===== src/rtl/wb_stage.sv =====
// Writeback stage: aligns load data, writes the 32-entry register file,
// serves the two ID-stage read ports with write-through bypass, and
// exposes the current and previous-cycle writeback for EX forwarding.
module wb_stage #(
  parameter bit RF_CLR = 1'b1
) (
  input  logic        clk,
  input  logic        rst_n,
  input  logic        cmd_ld_wb,
  input  logic [2:0]  ld_code_wb,
  input  logic [4:0]  rd_adr_wb,
  input  logic [31:0] rd_data_wb,
  input  logic        wbk_rd_reg_wb,
  input  logic [31:0] ld_data_wb,
  input  logic        rst_pipe_wb,
  input  logic [4:0]  rs1_adr_id,
  input  logic [4:0]  rs2_adr_id,
  output logic [31:0] rs1_data_id,
  output logic [31:0] rs2_data_id,
  output logic        wbk_en_fw,
  output logic [4:0]  wbk_adr_fw,
  output logic [31:0] wbk_data_fw,
  output logic        wbk_en_dly,
  output logic [4:0]  wbk_adr_dly,
  output logic [31:0] wbk_data_dly
);

  // Pick the addressed byte/half from the raw word and extend it.
  function automatic logic [31:0] align_load(input logic [2:0]  code,
                                             input logic [1:0]  ofs,
                                             input logic [31:0] word);
    logic [7:0]  byte_v;
    logic [15:0] half_v;
    logic [31:0] res_v;
    case (ofs)
      2'd0:    byte_v = word[7:0];
      2'd1:    byte_v = word[15:8];
      2'd2:    byte_v = word[23:16];
      2'd3:    byte_v = word[31:24];
      default: byte_v = 8'd0;
    endcase
    half_v = ofs[1] ? word[31:16] : word[15:0];
    case (code)
      3'b000:  res_v = {{24{byte_v[7]}}, byte_v};
      3'b001:  res_v = {{16{half_v[15]}}, half_v};
      3'b010:  res_v = word;
      3'b100:  res_v = {24'd0, byte_v};
      3'b101:  res_v = {16'd0, half_v};
      default: res_v = 32'd0;
    endcase
    return res_v;
  endfunction

  logic [31:0] rf_q [0:31];
  logic        we_s;
  logic [31:0] wd_s;
  logic        wbk_en_q;
  logic [4:0]  wbk_adr_q;
  logic [31:0] wbk_data_q;

  // Write data/enable for this cycle; a flush or x0 target kills the write.
  always_comb begin
    wd_s = rd_data_wb;
    if (cmd_ld_wb) begin
      wd_s = align_load(ld_code_wb, rd_data_wb[1:0], ld_data_wb);
    end else begin
      wd_s = rd_data_wb;
    end
    we_s = wbk_rd_reg_wb & ~rst_pipe_wb & (rd_adr_wb != 5'd0);
  end

  generate
    if (RF_CLR) begin : g_rf_clr
      // Register file with asynchronous clear of every entry.
      always_ff @(posedge clk or negedge rst_n) begin
        if (!rst_n) begin
          for (int i = 0; i < 32; i++) begin
            rf_q[i] <= 32'd0;
          end
        end else if (we_s) begin
          rf_q[rd_adr_wb] <= wd_s;
        end
      end
    end else begin : g_rf_noclr
      // Register file without reset; x0 is masked on the read side.
      always_ff @(posedge clk) begin
        if (we_s) begin
          rf_q[rd_adr_wb] <= wd_s;
        end
      end
    end
  endgenerate

  // Read port 1: x0 is hard zero, same-cycle write bypasses the array.
  always_comb begin
    rs1_data_id = 32'd0;
    if (rs1_adr_id == 5'd0) begin
      rs1_data_id = 32'd0;
    end else if (we_s && (rs1_adr_id == rd_adr_wb)) begin
      rs1_data_id = wd_s;
    end else begin
      rs1_data_id = rf_q[rs1_adr_id];
    end
  end

  // Read port 2: identical structure to port 1.
  always_comb begin
    rs2_data_id = 32'd0;
    if (rs2_adr_id == 5'd0) begin
      rs2_data_id = 32'd0;
    end else if (we_s && (rs2_adr_id == rd_adr_wb)) begin
      rs2_data_id = wd_s;
    end else begin
      rs2_data_id = rf_q[rs2_adr_id];
    end
  end

  assign wbk_en_fw   = we_s;
  assign wbk_adr_fw  = rd_adr_wb;
  assign wbk_data_fw = wd_s;

  // Delayed writeback copy, captured every cycle without stall gating.
  always_ff @(posedge clk or negedge rst_n) begin
    if (!rst_n) begin
      wbk_en_q   <= 1'b0;
      wbk_adr_q  <= 5'd0;
      wbk_data_q <= 32'd0;
    end else begin
      wbk_en_q   <= we_s;
      wbk_adr_q  <= rd_adr_wb;
      wbk_data_q <= wd_s;
    end
  end

  assign wbk_en_dly   = wbk_en_q;
  assign wbk_adr_dly  = wbk_adr_q;
  assign wbk_data_dly = wbk_data_q;

endmodule

===== config.mk =====
export PLATFORM = asap7
export DESIGN_NAME = wb_stage
export DESIGN_NICKNAME = d
export VERILOG_FILES = /design/src/rtl/wb_stage.sv
export SDC_FILE = /design/constraint.sdc
export NUM_CORES = 2
export LEC_CHECK = 0
export BUFFER_PORTS_ARGS = -buffer_cell BUFx3_ASAP7_75t_R
export CAP_MARGIN = 20
export CORE_UTILIZATION = 40
export CORNER = TC
export DETAILED_ROUTE_END_ITERATION = 16
export HOLD_SLACK_MARGIN = 12.0
export PLACE_DENSITY = 0.65
export SLEW_MARGIN = 20
export SYNTH_ARGS = -nofsm -noshare
export SYNTH_HDL_FRONTEND = slang
export SYNTH_SLANG_ARGS = --single-unit

===== constraint.sdc =====
# times in ps, capacitances in fF
create_clock -name clk -period 280 [get_ports clk]
set_clock_uncertainty 15 [all_clocks]
set_input_delay 14 -clock clk [delete_from_list [all_inputs] [get_ports clk]]
set_output_delay 14 -clock clk [all_outputs]
set_load 1 [all_outputs]

===== asap7_excerpts/config.mk =====
# Excerpt of asap7/config.mk
# The design's config.mk overrides what is set with ?=.
export DONT_USE_CELLS          = *x1p*_ASAP7* *xp*_ASAP7*
export DONT_USE_CELLS          += SDF* ICG*
export PLACE_DENSITY ?= 0.60
export MIN_ROUTING_LAYER       ?= M2
export MIN_CLK_ROUTING_LAYER   ?= M4
export MAX_ROUTING_LAYER       ?= M7

===== asap7_excerpts/tech.lef =====
# Excerpt of asap7/lef/asap7_tech_1x_201209.lef
LAYER M2
  TYPE ROUTING ;
  DIRECTION HORIZONTAL ;
  WIDTH 0.018 ;
  PITCH 0.045 0.036 ;
END M2
LAYER M3
  TYPE ROUTING ;
  DIRECTION VERTICAL ;
  PITCH 0.036 ;
  WIDTH 0.018 ;
END M3
LAYER M4
  TYPE ROUTING ;
  DIRECTION HORIZONTAL ;
  PITCH 0.048 ;
  WIDTH 0.024 ;
END M4
LAYER M5
  TYPE ROUTING ;
  DIRECTION VERTICAL ;
  PITCH 0.048 ;
  WIDTH 0.024 ;
END M5
LAYER M6
  TYPE ROUTING ;
  DIRECTION HORIZONTAL ;
  PITCH 0.064 ;
  WIDTH 0.032 ;
END M6
LAYER M7
  TYPE ROUTING ;
  DIRECTION VERTICAL ;
  PITCH 0.064 ;
  WIDTH 0.032 ;
  TYPE ROUTING ;
  DIRECTION VERTICAL ;
END M7
# Excerpt of asap7/lef/asap7sc7p5t_28_R_1x_220121a.lef
SITE asap7sc7p5t
  CLASS CORE ;
  SIZE 0.054 BY 0.270 ;
END asap7sc7p5t

===== asap7_excerpts/setRC.tcl =====
# Excerpt of asap7/setRC.tcl
# kohm/um and fF/um, for estimates until the routed wires are extracted.
set_layer_rc -layer M2 -resistance 4.62311E-02 -capacitance 1.84542E-01
set_layer_rc -layer M3 -resistance 3.63251E-02 -capacitance 1.53955E-01
set_layer_rc -layer M4 -resistance 2.03083E-02 -capacitance 1.89434E-01
set_layer_rc -layer M5 -resistance 1.93005E-02 -capacitance 1.71593E-01
set_layer_rc -layer M6 -resistance 1.18619E-02 -capacitance 1.76146E-01
set_layer_rc -layer M7 -resistance 1.25311E-02 -capacitance 1.47030E-01
set_wire_rc -signal -resistance 3.23151E-02 -capacitance 1.73323E-01
set_wire_rc -clock -resistance 5.13971E-02 -capacitance 1.44549E-01

===== asap7_excerpts/cells.lib =====
/* Excerpt of the cell library that the flow read, with its values unchanged. Cells: for some kinds
   of gate, the type with the most instances after synthesis. It also covers part of the worst setup
   path after layout. Delay tables are given for some arcs of that path, cut to the rows and columns
   near its slews and loads. Of an arc's conditions, only those that set its delay on the path are
   kept. All files have the units and conditions of the first. Other cells, attributes and tables
   are omitted. */
/* asap7/lib/NLDM/asap7sc7p5t_AO_RVT_TT_nldm_211120.lib.gz */
library (asap7sc7p5t_AO_RVT_TT_nldm_211120) {
  delay_model : table_lookup;
  capacitive_load_unit (1,ff);
  leakage_power_unit : "1pW";
  time_unit : "1ps";
  voltage_unit : "1V";
  input_threshold_pct_fall : 50;
  input_threshold_pct_rise : 50;
  nom_temperature : 25;
  nom_voltage : 0.7;
  output_threshold_pct_fall : 50;
  output_threshold_pct_rise : 50;
  slew_lower_threshold_pct_fall : 10;
  slew_lower_threshold_pct_rise : 10;
  slew_upper_threshold_pct_fall : 90;
  slew_upper_threshold_pct_rise : 90;
  operating_conditions (PVT_0P7V_25C) {
    process : 1;
    temperature : 25;
    voltage : 0.7;
  }
  lu_table_template (delay_template_7x7_x1) {
    variable_1 : input_net_transition;
    variable_2 : total_output_net_capacitance;
  }
  cell (AO21x1_ASAP7_75t_R) {
    area : 0.08748;
    leakage_power () {
      value : 121.333;
    }
    pin (Y) {
      direction : output;
      function : "(A1 * A2) + (B)";
    }
    pin (A1) {
      direction : input;
      capacitance : 0.556025;
      rise_capacitance : 0.556025;
      fall_capacitance : 0.547479;
    }
    pin (A2) {
      direction : input;
      capacitance : 0.57002;
      rise_capacitance : 0.57002;
      fall_capacitance : 0.56961;
    }
    pin (B) {
      direction : input;
      capacitance : 0.570737;
      rise_capacitance : 0.56451;
      fall_capacitance : 0.570737;
    }
  }
  cell (AO32x2_ASAP7_75t_R) {
    area : 0.13122;
    pin (Y) {
      direction : output;
      function : "(A1 * A2 * A3) + (B1 * B2)";
      timing () {
        related_pin : "A2";
        timing_sense : positive_unate;
        timing_type : combinational;
        when : "(A1 * A3 * B1 * !B2)";
        cell_fall (delay_template_7x7_x1) {
          index_1 ("10, 20, 40, 80");
          index_2 ("1.44, 2.88, 5.76");
          values ( \
            "36.4672, 40.5098, 46.9345", \
            "39.0637, 43.1032, 49.5321", \
            "44.2933, 48.3089, 54.7448", \
            "53.3175, 57.4848, 64.0441" \
          );
        }
      }
    }
    pin (A1) {
      direction : input;
      capacitance : 0.508399;
      rise_capacitance : 0.503929;
      fall_capacitance : 0.508399;
    }
    pin (A2) {
      direction : input;
      capacitance : 0.416656;
      rise_capacitance : 0.416656;
      fall_capacitance : 0.413414;
    }
    pin (A3) {
      direction : input;
      capacitance : 0.463995;
      rise_capacitance : 0.463995;
      fall_capacitance : 0.460589;
    }
    pin (B1) {
      direction : input;
      capacitance : 0.444464;
      rise_capacitance : 0.444464;
      fall_capacitance : 0.444424;
    }
    pin (B2) {
      direction : input;
      capacitance : 0.401344;
      rise_capacitance : 0.401344;
      fall_capacitance : 0.396223;
    }
  }
}
/* asap7/lib/NLDM/asap7sc7p5t_INVBUF_RVT_TT_nldm_220122.lib.gz */
library (asap7sc7p5t_INVBUF_RVT_TT_nldm_211120) {
  cell (BUFx2_ASAP7_75t_R) {
    area : 0.0729;
    leakage_power () {
      value : 136.426;
    }
    pin (Y) {
      direction : output;
      function : "A";
    }
    pin (A) {
      direction : input;
      capacitance : 0.534279;
      rise_capacitance : 0.534279;
      fall_capacitance : 0.53423;
    }
  }
}
/* asap7/lib/NLDM/asap7sc7p5t_OA_RVT_TT_nldm_211120.lib.gz */
library (asap7sc7p5t_OA_RVT_TT_nldm_211120) {
  lu_table_template (delay_template_7x7_x1) {
    variable_1 : input_net_transition;
    variable_2 : total_output_net_capacitance;
  }
  cell (OA211x2_ASAP7_75t_R) {
    area : 0.11664;
    leakage_power () {
      value : 158.446;
    }
    pin (Y) {
      direction : output;
      function : "(A1 * B * C) + (A2 * B * C)";
      timing () {
        related_pin : "B";
        timing_sense : positive_unate;
        timing_type : combinational;
        when : "(A1 * A2 * C)";
        cell_fall (delay_template_7x7_x1) {
          index_1 ("10, 20");
          index_2 ("1.44, 2.88");
          values ( \
            "36.8354, 40.8781", \
            "40.1358, 44.159" \
          );
        }
      }
    }
    pin (A1) {
      direction : input;
      capacitance : 0.488092;
      rise_capacitance : 0.483123;
      fall_capacitance : 0.488092;
    }
    pin (A2) {
      direction : input;
      capacitance : 0.516908;
      rise_capacitance : 0.516651;
      fall_capacitance : 0.516908;
    }
    pin (B) {
      direction : input;
      capacitance : 0.393812;
      rise_capacitance : 0.393812;
      fall_capacitance : 0.387549;
    }
    pin (C) {
      direction : input;
      capacitance : 0.404454;
      rise_capacitance : 0.404454;
      fall_capacitance : 0.395856;
    }
  }
}
/* asap7/lib/NLDM/asap7sc7p5t_SEQ_RVT_TT_nldm_220123.lib */
library (asap7sc7p5t_SEQ_RVT_TT_nldm_220123) {
  lu_table_template (delay_template_7x7) {
    variable_1 : input_net_transition;
    variable_2 : total_output_net_capacitance;
  }
  cell (DFFASRHQNx1_ASAP7_75t_R) {
    area : 0.37908;
    leakage_power () {
      value : 288.555;
    }
    pin (QN) {
      direction : output;
      function : "IQN";
      timing () {
        related_pin : "CLK";
        timing_sense : non_unate;
        timing_type : rising_edge;
        cell_rise (delay_template_7x7) {
          index_1 ("10, 20, 40, 80");
          index_2 ("1.44, 2.88, 5.76");
          values ( \
            "58.1956, 66.7304, 80.8384", \
            "61.5683, 70.0939, 84.197", \
            "67.1315, 75.668, 89.7751", \
            "75.034, 83.5705, 97.6775" \
          );
        }
      }
    }
    pin (CLK) {
      direction : input;
      capacitance : 0.462899;
      rise_capacitance : 0.462899;
      fall_capacitance : 0.461096;
    }
    pin (D) {
      direction : input;
      capacitance : 0.561679;
      rise_capacitance : 0.561679;
      fall_capacitance : 0.558755;
    }
    pin (RESETN) {
      direction : input;
      capacitance : 0.73979;
      rise_capacitance : 0.73979;
      fall_capacitance : 0.737324;
    }
    pin (SETN) {
      direction : input;
      capacitance : 1.07945;
      rise_capacitance : 1.07724;
      fall_capacitance : 1.07945;
    }
    ff (IQN,IQNN) {
      clear : "!SETN";
      clocked_on : "CLK";
      next_state : "!D";
      preset : "!RESETN";
    }
  }
}
/* asap7/lib/NLDM/asap7sc7p5t_SIMPLE_RVT_TT_nldm_211120.lib.gz */
library (asap7sc7p5t_SIMPLE_RVT_TT_nldm_211120) {
  lu_table_template (delay_template_7x7_x1) {
    variable_1 : input_net_transition;
    variable_2 : total_output_net_capacitance;
  }
  cell (AND3x1_ASAP7_75t_R) {
    area : 0.08748;
    pin (Y) {
      direction : output;
      function : "(A * B * C)";
      timing () {
        related_pin : "B";
        timing_sense : positive_unate;
        timing_type : combinational;
        cell_fall (delay_template_7x7_x1) {
          index_1 ("20, 40");
          index_2 ("0.72, 1.44");
          values ( \
            "19.7583, 22.4385", \
            "24.8667, 27.6454" \
          );
        }
      }
    }
    pin (A) {
      direction : input;
      capacitance : 0.589755;
      rise_capacitance : 0.589102;
      fall_capacitance : 0.589755;
    }
    pin (B) {
      direction : input;
      capacitance : 0.553015;
      rise_capacitance : 0.553015;
      fall_capacitance : 0.541101;
    }
    pin (C) {
      direction : input;
      capacitance : 0.55229;
      rise_capacitance : 0.55229;
      fall_capacitance : 0.539277;
    }
  }
  cell (NAND2x1_ASAP7_75t_R) {
    area : 0.08748;
    leakage_power () {
      value : 91.2355;
    }
    pin (Y) {
      direction : output;
      function : "(!A) + (!B)";
    }
    pin (A) {
      direction : input;
      capacitance : 0.990183;
      rise_capacitance : 0.990183;
      fall_capacitance : 0.953971;
    }
    pin (B) {
      direction : input;
      capacitance : 0.990331;
      rise_capacitance : 0.988843;
      fall_capacitance : 0.990331;
    }
  }
  cell (OR3x1_ASAP7_75t_R) {
    area : 0.08748;
    pin (Y) {
      direction : output;
      function : "(A) + (B) + (C)";
      timing () {
        related_pin : "C";
        timing_sense : positive_unate;
        timing_type : combinational;
        cell_fall (delay_template_7x7_x1) {
          index_1 ("10, 20, 40");
          index_2 ("1.44, 2.88");
          values ( \
            "32.6708, 38.621", \
            "34.7543, 40.6799", \
            "38.4776, 44.4442" \
          );
        }
      }
    }
    pin (A) {
      direction : input;
      capacitance : 0.591509;
      rise_capacitance : 0.591509;
      fall_capacitance : 0.589412;
    }
    pin (B) {
      direction : input;
      capacitance : 0.553062;
      rise_capacitance : 0.541743;
      fall_capacitance : 0.553062;
    }
    pin (C) {
      direction : input;
      capacitance : 0.553348;
      rise_capacitance : 0.540973;
      fall_capacitance : 0.553348;
    }
  }
}

Cells and area after synthesis, for the excerpt's cell types.
Cells by type: AO21x1 (count 1049, area 91.767 µm²); DFFASRHQNx1 (count 1030, area 390.452 µm²); NAND2x1 (count 989, area 86.518 µm²); OA211x2 (count 635, area 74.066 µm²); BUFx2 (count 608, area 44.323 µm²); OR3x1 (count 130, area 11.372 µm²); AND3x1 (count 75, area 6.561 µm²); other types (36) (count 2713, area 243.122 µm²); total (count 7229, area 948.181 µm²).

Worst setup path after layout, arc by arc. Loads are pin plus wire capacitance. Wire resistance can move a delay away from a plain table lookup.

Kind: register to output. Clock arrival at the launching flip-flop: 105.7 ps.

Arc by arc: DFFASRHQNx1 (timing arc CLK -> QN, transitions rise -> rise, input wire delay 0.0 ps, slew at the input 21.1 ps, load 2.42 fF, arc delay 67.6 ps, output arrival 173.3 ps); NAND2x1 (timing arc A -> Y, transitions rise -> fall, input wire delay 0.2 ps, slew at the input 35.6 ps, load 0.50 fF, arc delay 11.7 ps, output arrival 185.2 ps); OA211x2 (timing arc B -> Y, transitions fall -> fall, input wire delay 0.0 ps, slew at the input 16.4 ps, load 0.62 fF, arc delay 36.7 ps, output arrival 221.9 ps); OR3x1 (timing arc C -> Y, transitions fall -> fall, input wire delay 0.0 ps, slew at the input 12.7 ps, load 2.22 fF, arc delay 36.1 ps, output arrival 258.1 ps); AND3x1 (timing arc B -> Y, transitions fall -> fall, input wire delay 0.8 ps, slew at the input 23.3 ps, load 0.67 fF, arc delay 20.4 ps, output arrival 279.3 ps); OR5x1 (timing arc B -> Y, transitions fall -> fall, input wire delay 0.1 ps, slew at the input 9.4 ps, load 2.43 fF, arc delay 50.5 ps, output arrival 329.8 ps); AO32x2 (timing arc A2 -> Y, transitions fall -> fall, input wire delay 0.6 ps, slew at the input 29.5 ps, load 5.63 fF, arc delay 50.9 ps, output arrival 381.4 ps); BUFx3 (timing arc A -> Y, transitions fall -> fall, input wire delay 2.1 ps, slew at the input 30.9 ps, load 1.17 fF, arc delay 24.9 ps, output arrival 408.4 ps).

Arrival time: 408.5 ps. Required time: 251.0 ps. Setup slack: -157.5 ps.

==> metrics.md <==
| Metric | Value |
|---|---|
| Hold Crit Class | `input pin to register` |
| Gate power share | `36.0%` |
| Sequential share of the synthesized area | `41.2%` |
| Initial Utilization | `40.1%` |
| RSZ-0062 raised after global routing | `true` |
| First-pass GRT wire length | `47600 µm` |
| Clk sinks | `1030` |
| WP data required | `251 ps` |
| DRT Pass-1 Iters | `6` |
| Power share of the clock group | `28.4%` |
| Num rows | `180` |
| Yosys reg bits | `1030` |
| CP cell instances | `NAND2x1 > OA211x2 > OR3x1 > AND3x1 > OR5x1 > AO32x2 > BUFx3` |
| Largest family of logic cells by synthesized area | `compound AO/OA/AOI/OAI gates` |
| Static Leak | `993 nW` |
| Vias in the first global route | `70700` |
| Hold Path Sink | `wbk_adr_dly[1]` |
| Core area | `2360 µm²` |
| Highest clock rate | `2290 MHz` |
| Clk slew on worst S/H paths | `21 ps` |
| Failing checks | `setup timing` |
| Final setup vio count | `77` |
| Congestion Overflow GR | `0` |
| Synth top area share | `41.2%` |
| Post-route insts no fill | `10000` |
| R2R setup slack | `83 ps` |
| Layout area overhead | `24.1%` |
| Syn. warnings | `1` |
| Initial DRC count | `2639` |
| Die area | `2570 µm²` |
| Slowest-stage cell, CP | `DFFASRHQNx1` |
| Tcrit/Tclk final | `156%` |
| Antenna Nets Post-Route | `0` |
| Gate Count Post-Synth | `7229` |
| Nets@finish | `9619` |
| Simple-gate share of the synthesized area | `22.2%` |
| Slew margin rel. | `20.1%` |
| Kind of cell adding the most delay to the critical path | `simple AND/OR/NAND/NOR gates` |
| Reg2reg start | `rf_q[151]` |
| Async S/R FF share, synth | `100%` |
| Die Width | `50.7 µm` |
| Crit path buffers/inverters | `1` |
| Net Sw Frac | `31.4%` |
| Post-synth top cells | `AO21x1 (1049), DFFASRHQNx1 (1030), NAND2x1 (989), OA211x2 (635), BUFx2 (608)` |
| Final min period | `437 ps` |
| VDD IR max | `10800 µV` |
| Netlist cell types | `43` |
| DRC Markers | `0` |
| Final core utilization | `49.8%` |
| Clock Path Buffers | `3` |
| Setup ws final | `-157 ps` |
| I/O pins | `227` |
| Worst Tran Pin Value | `256 ps` |
| CTS tree | `done` |
| Total number of vias | `84400` |
| Post-DR wirelength/cell | `3.43 µm` |
| Outcome | `finished, violations left` |
| XOR/XNOR share of the synthesized area | `0.169%` |
| Post-Syn Area | `948 µm²` |
| Final Slew Violations | `0` |
| Startpoint Class | `register` |
| Final hold vios | `0` |
| Number of antenna diodes | `0` |
| Dpl cells | `9619` |
| Seq pwr share | `35.6%` |
| Critical path endpoint category | `primary output` |
| Pwr dens | `12300 nW/µm²` |
| Port buffer count | `226` |
| Share of layout cells above drive strength 1 | `41.6%` |
| CTS buffer count | `59` |
| Synth Flop Type | `DFFASRHQNx1` |
| Crit path DAT | `408 ps` |
| Crit Path Max Fanout | `3` |
| Total track usage | `15.5%` |
| Hold depth | `6` |
| Post-synthesis adder-cell area fraction | `0%` |
| Critical Path Max Stage Delay | `68 ps` |
| Setup Crit Path Kind | `register to primary output` |
| Skew-Pair Late Insertion Delay | `105 ps` |
| Final WL | `34400 µm` |
| Max-cap violations | `0` |
| Worst Reg2Reg Path Length in Cells | `6` |
| Dominant cell type by area after synthesis | `DFFASRHQNx1` |
| Fillcell total | `11400` |
| Largest net degree at the start of global routing | `95` |
| CTS H-tree lvls | `2` |
| Hold_sp | `rd_adr_wb[1]` |
| Vias/cell | `8.41` |
| FF-to-FF End | `rf_q[151]` |
| Root buf cell | `BUFx16f` |
| Top-count cell post-synth | `AO21x1` |
| Synth Area per Inst | `0.131 µm²` |
| Int Power | `9.92 mW` |
| Largest cells by area after synthesis | `DFFASRHQNx1 (41%), AO21x1 (9.7%), NAND2x1 (9.1%)` |
| NetSw | `4.54 mW` |
| GP Congestion | `0.663` |
| Post-DP HPWL | `24500 µm` |
| Post-synthesis compound-gate area fraction | `28.0%` |
| Die height | `50.7 µm` |
[state kept, by name (all words and copies together), names as in the netlist]
| name | cells |
|---|---|
| wbk_en_dly | 1 |
| rf_q | 992 |
| wbk_adr_dly | 5 |
| wbk_data_dly | 32 |
[how the worst max path moves through the flow]
stage / from / to / slack, ps / depth (start not counted)
after floorplan: rs2_adr_id[2] / rs2_data_id[23] / 0.1 / 9
after global placement: rs2_adr_id[1] / rs2_data_id[25] / -107 / 10
after detailed placement: rs2_adr_id[1] / rs2_data_id[25] / -106 / 10
after CTS: rf_q[140] / rs2_data_id[12] / -166 / 7
after global routing: rf_q[537] / rs1_data_id[25] / -164 / 8
final: rf_q[131] / rs2_data_id[3] / -157 / 7
[what timing repair did]
action | CTS | global route
endpoints found under the hold margin | 1626 | 18
endpoints found under the setup margin | 85 | 216
cloned | 11 | 0
setup buffers | 55 | 41
gates resized for setup | 73 | 58
hold buffers | 202 | 13
pin swaps | 96 | 62
[per-stage QoR]
step / instance area, µm² / worst slack, ps / TNS (ps) / total power [mW] / hold WS, ps
floorplan: 994 / 0.136 / 0 / 8.51 / -22.2
global placement: 1120 / -107 / -30183 / 10.1 / 5.46
detailed placement: 1120 / -106 / -31832 / 10.1 / 5.72
CTS: 1170 / -166 / -9603 / 14.3 / 12.1
global route: 1180 / -164 / -9497 / 14.8 / 14.4
finish: 1180 / -157 / -8801 / 14.5 / 15.2
[worst min-delay path, delay by kind of cell]
| kind | cells | cell delay (ps) |
|---|---|---|
| buffers and inverters | 6 | 128 |
[logic make-up (layout without fill, tap and decap cells)]
family / count (synthesis) / after routing
compound gates: 2548 / 2550
xor+xnor: 10 / 10
buf+inv: 1264 / 2585
flops: 1030 / 1030
other cells: 1 / 1030
simple gates: 2376 / 2376
[layout by cell type (no fill, tap or decap), types with 26 or more instances in the layout]
master	count
DFFASRHQNx1	1030
AOI22x1	97
AO21x1	1043
INVx1	543
AO221x1	42
AND3x1	62
OR3x1	128
BUFx6f	383
OA21x2	571
OA222x2	26
NAND2x1	989
BUFx24	57
BUFx2	210
TIEHIx1	1030
BUFx3	1303
OR4x1	61
OR2x2	30
NOR2x1	444
AND2x2	584
AO32x1	52
OA211x2	636
OR5x1	49
[layout make-up]
cell class / count / area (µm²) / area share, %
Clock buffer: 90 / 30.1 / 2.56
Tap cell: 451 / 13.2 / 1.12
Inverter: 553 / 24.4 / 2.08
Clock inverter: 20 / 2.80 / 0.238
Sequential cell: 1030 / 390 / 33.2
Tie cell: 1030 / 45.1 / 3.83
Multi-Input combinational cell: 4936 / 479 / 40.7
Timing Repair Buffer: 1922 / 192 / 16.3
[power groups by stage]
| stage | sequential (mW) | combinational, mW | clock [mW] |
|---|---|---|---|
| global placement | 5.22 | 4.88 | 0 |
| detailed placement | 5.22 | 4.92 | 0 |
| global route | 5.18 | 5.36 | 4.24 |
| CTS | 5.14 | 5.10 | 4.10 |
| floorplan | 5.28 | 3.23 | 0 |
| finish | 5.15 | 5.20 | 4.11 |
[per-layer routing]
metal / track usage [%] / vias up / wire [µm]
M1: - / 28200 / -
M2: 34.3 / 46900 / 10200
M3: 31.7 / 8431 / 16700
M4: 6.40 / 766 / 6260
M5: 3.31 / 33 / 1190
M6: 0.0981 / 4 / 51
M7: 0.0796 / - / 20
Note: power is estimated with default switching activity, not from simulation.
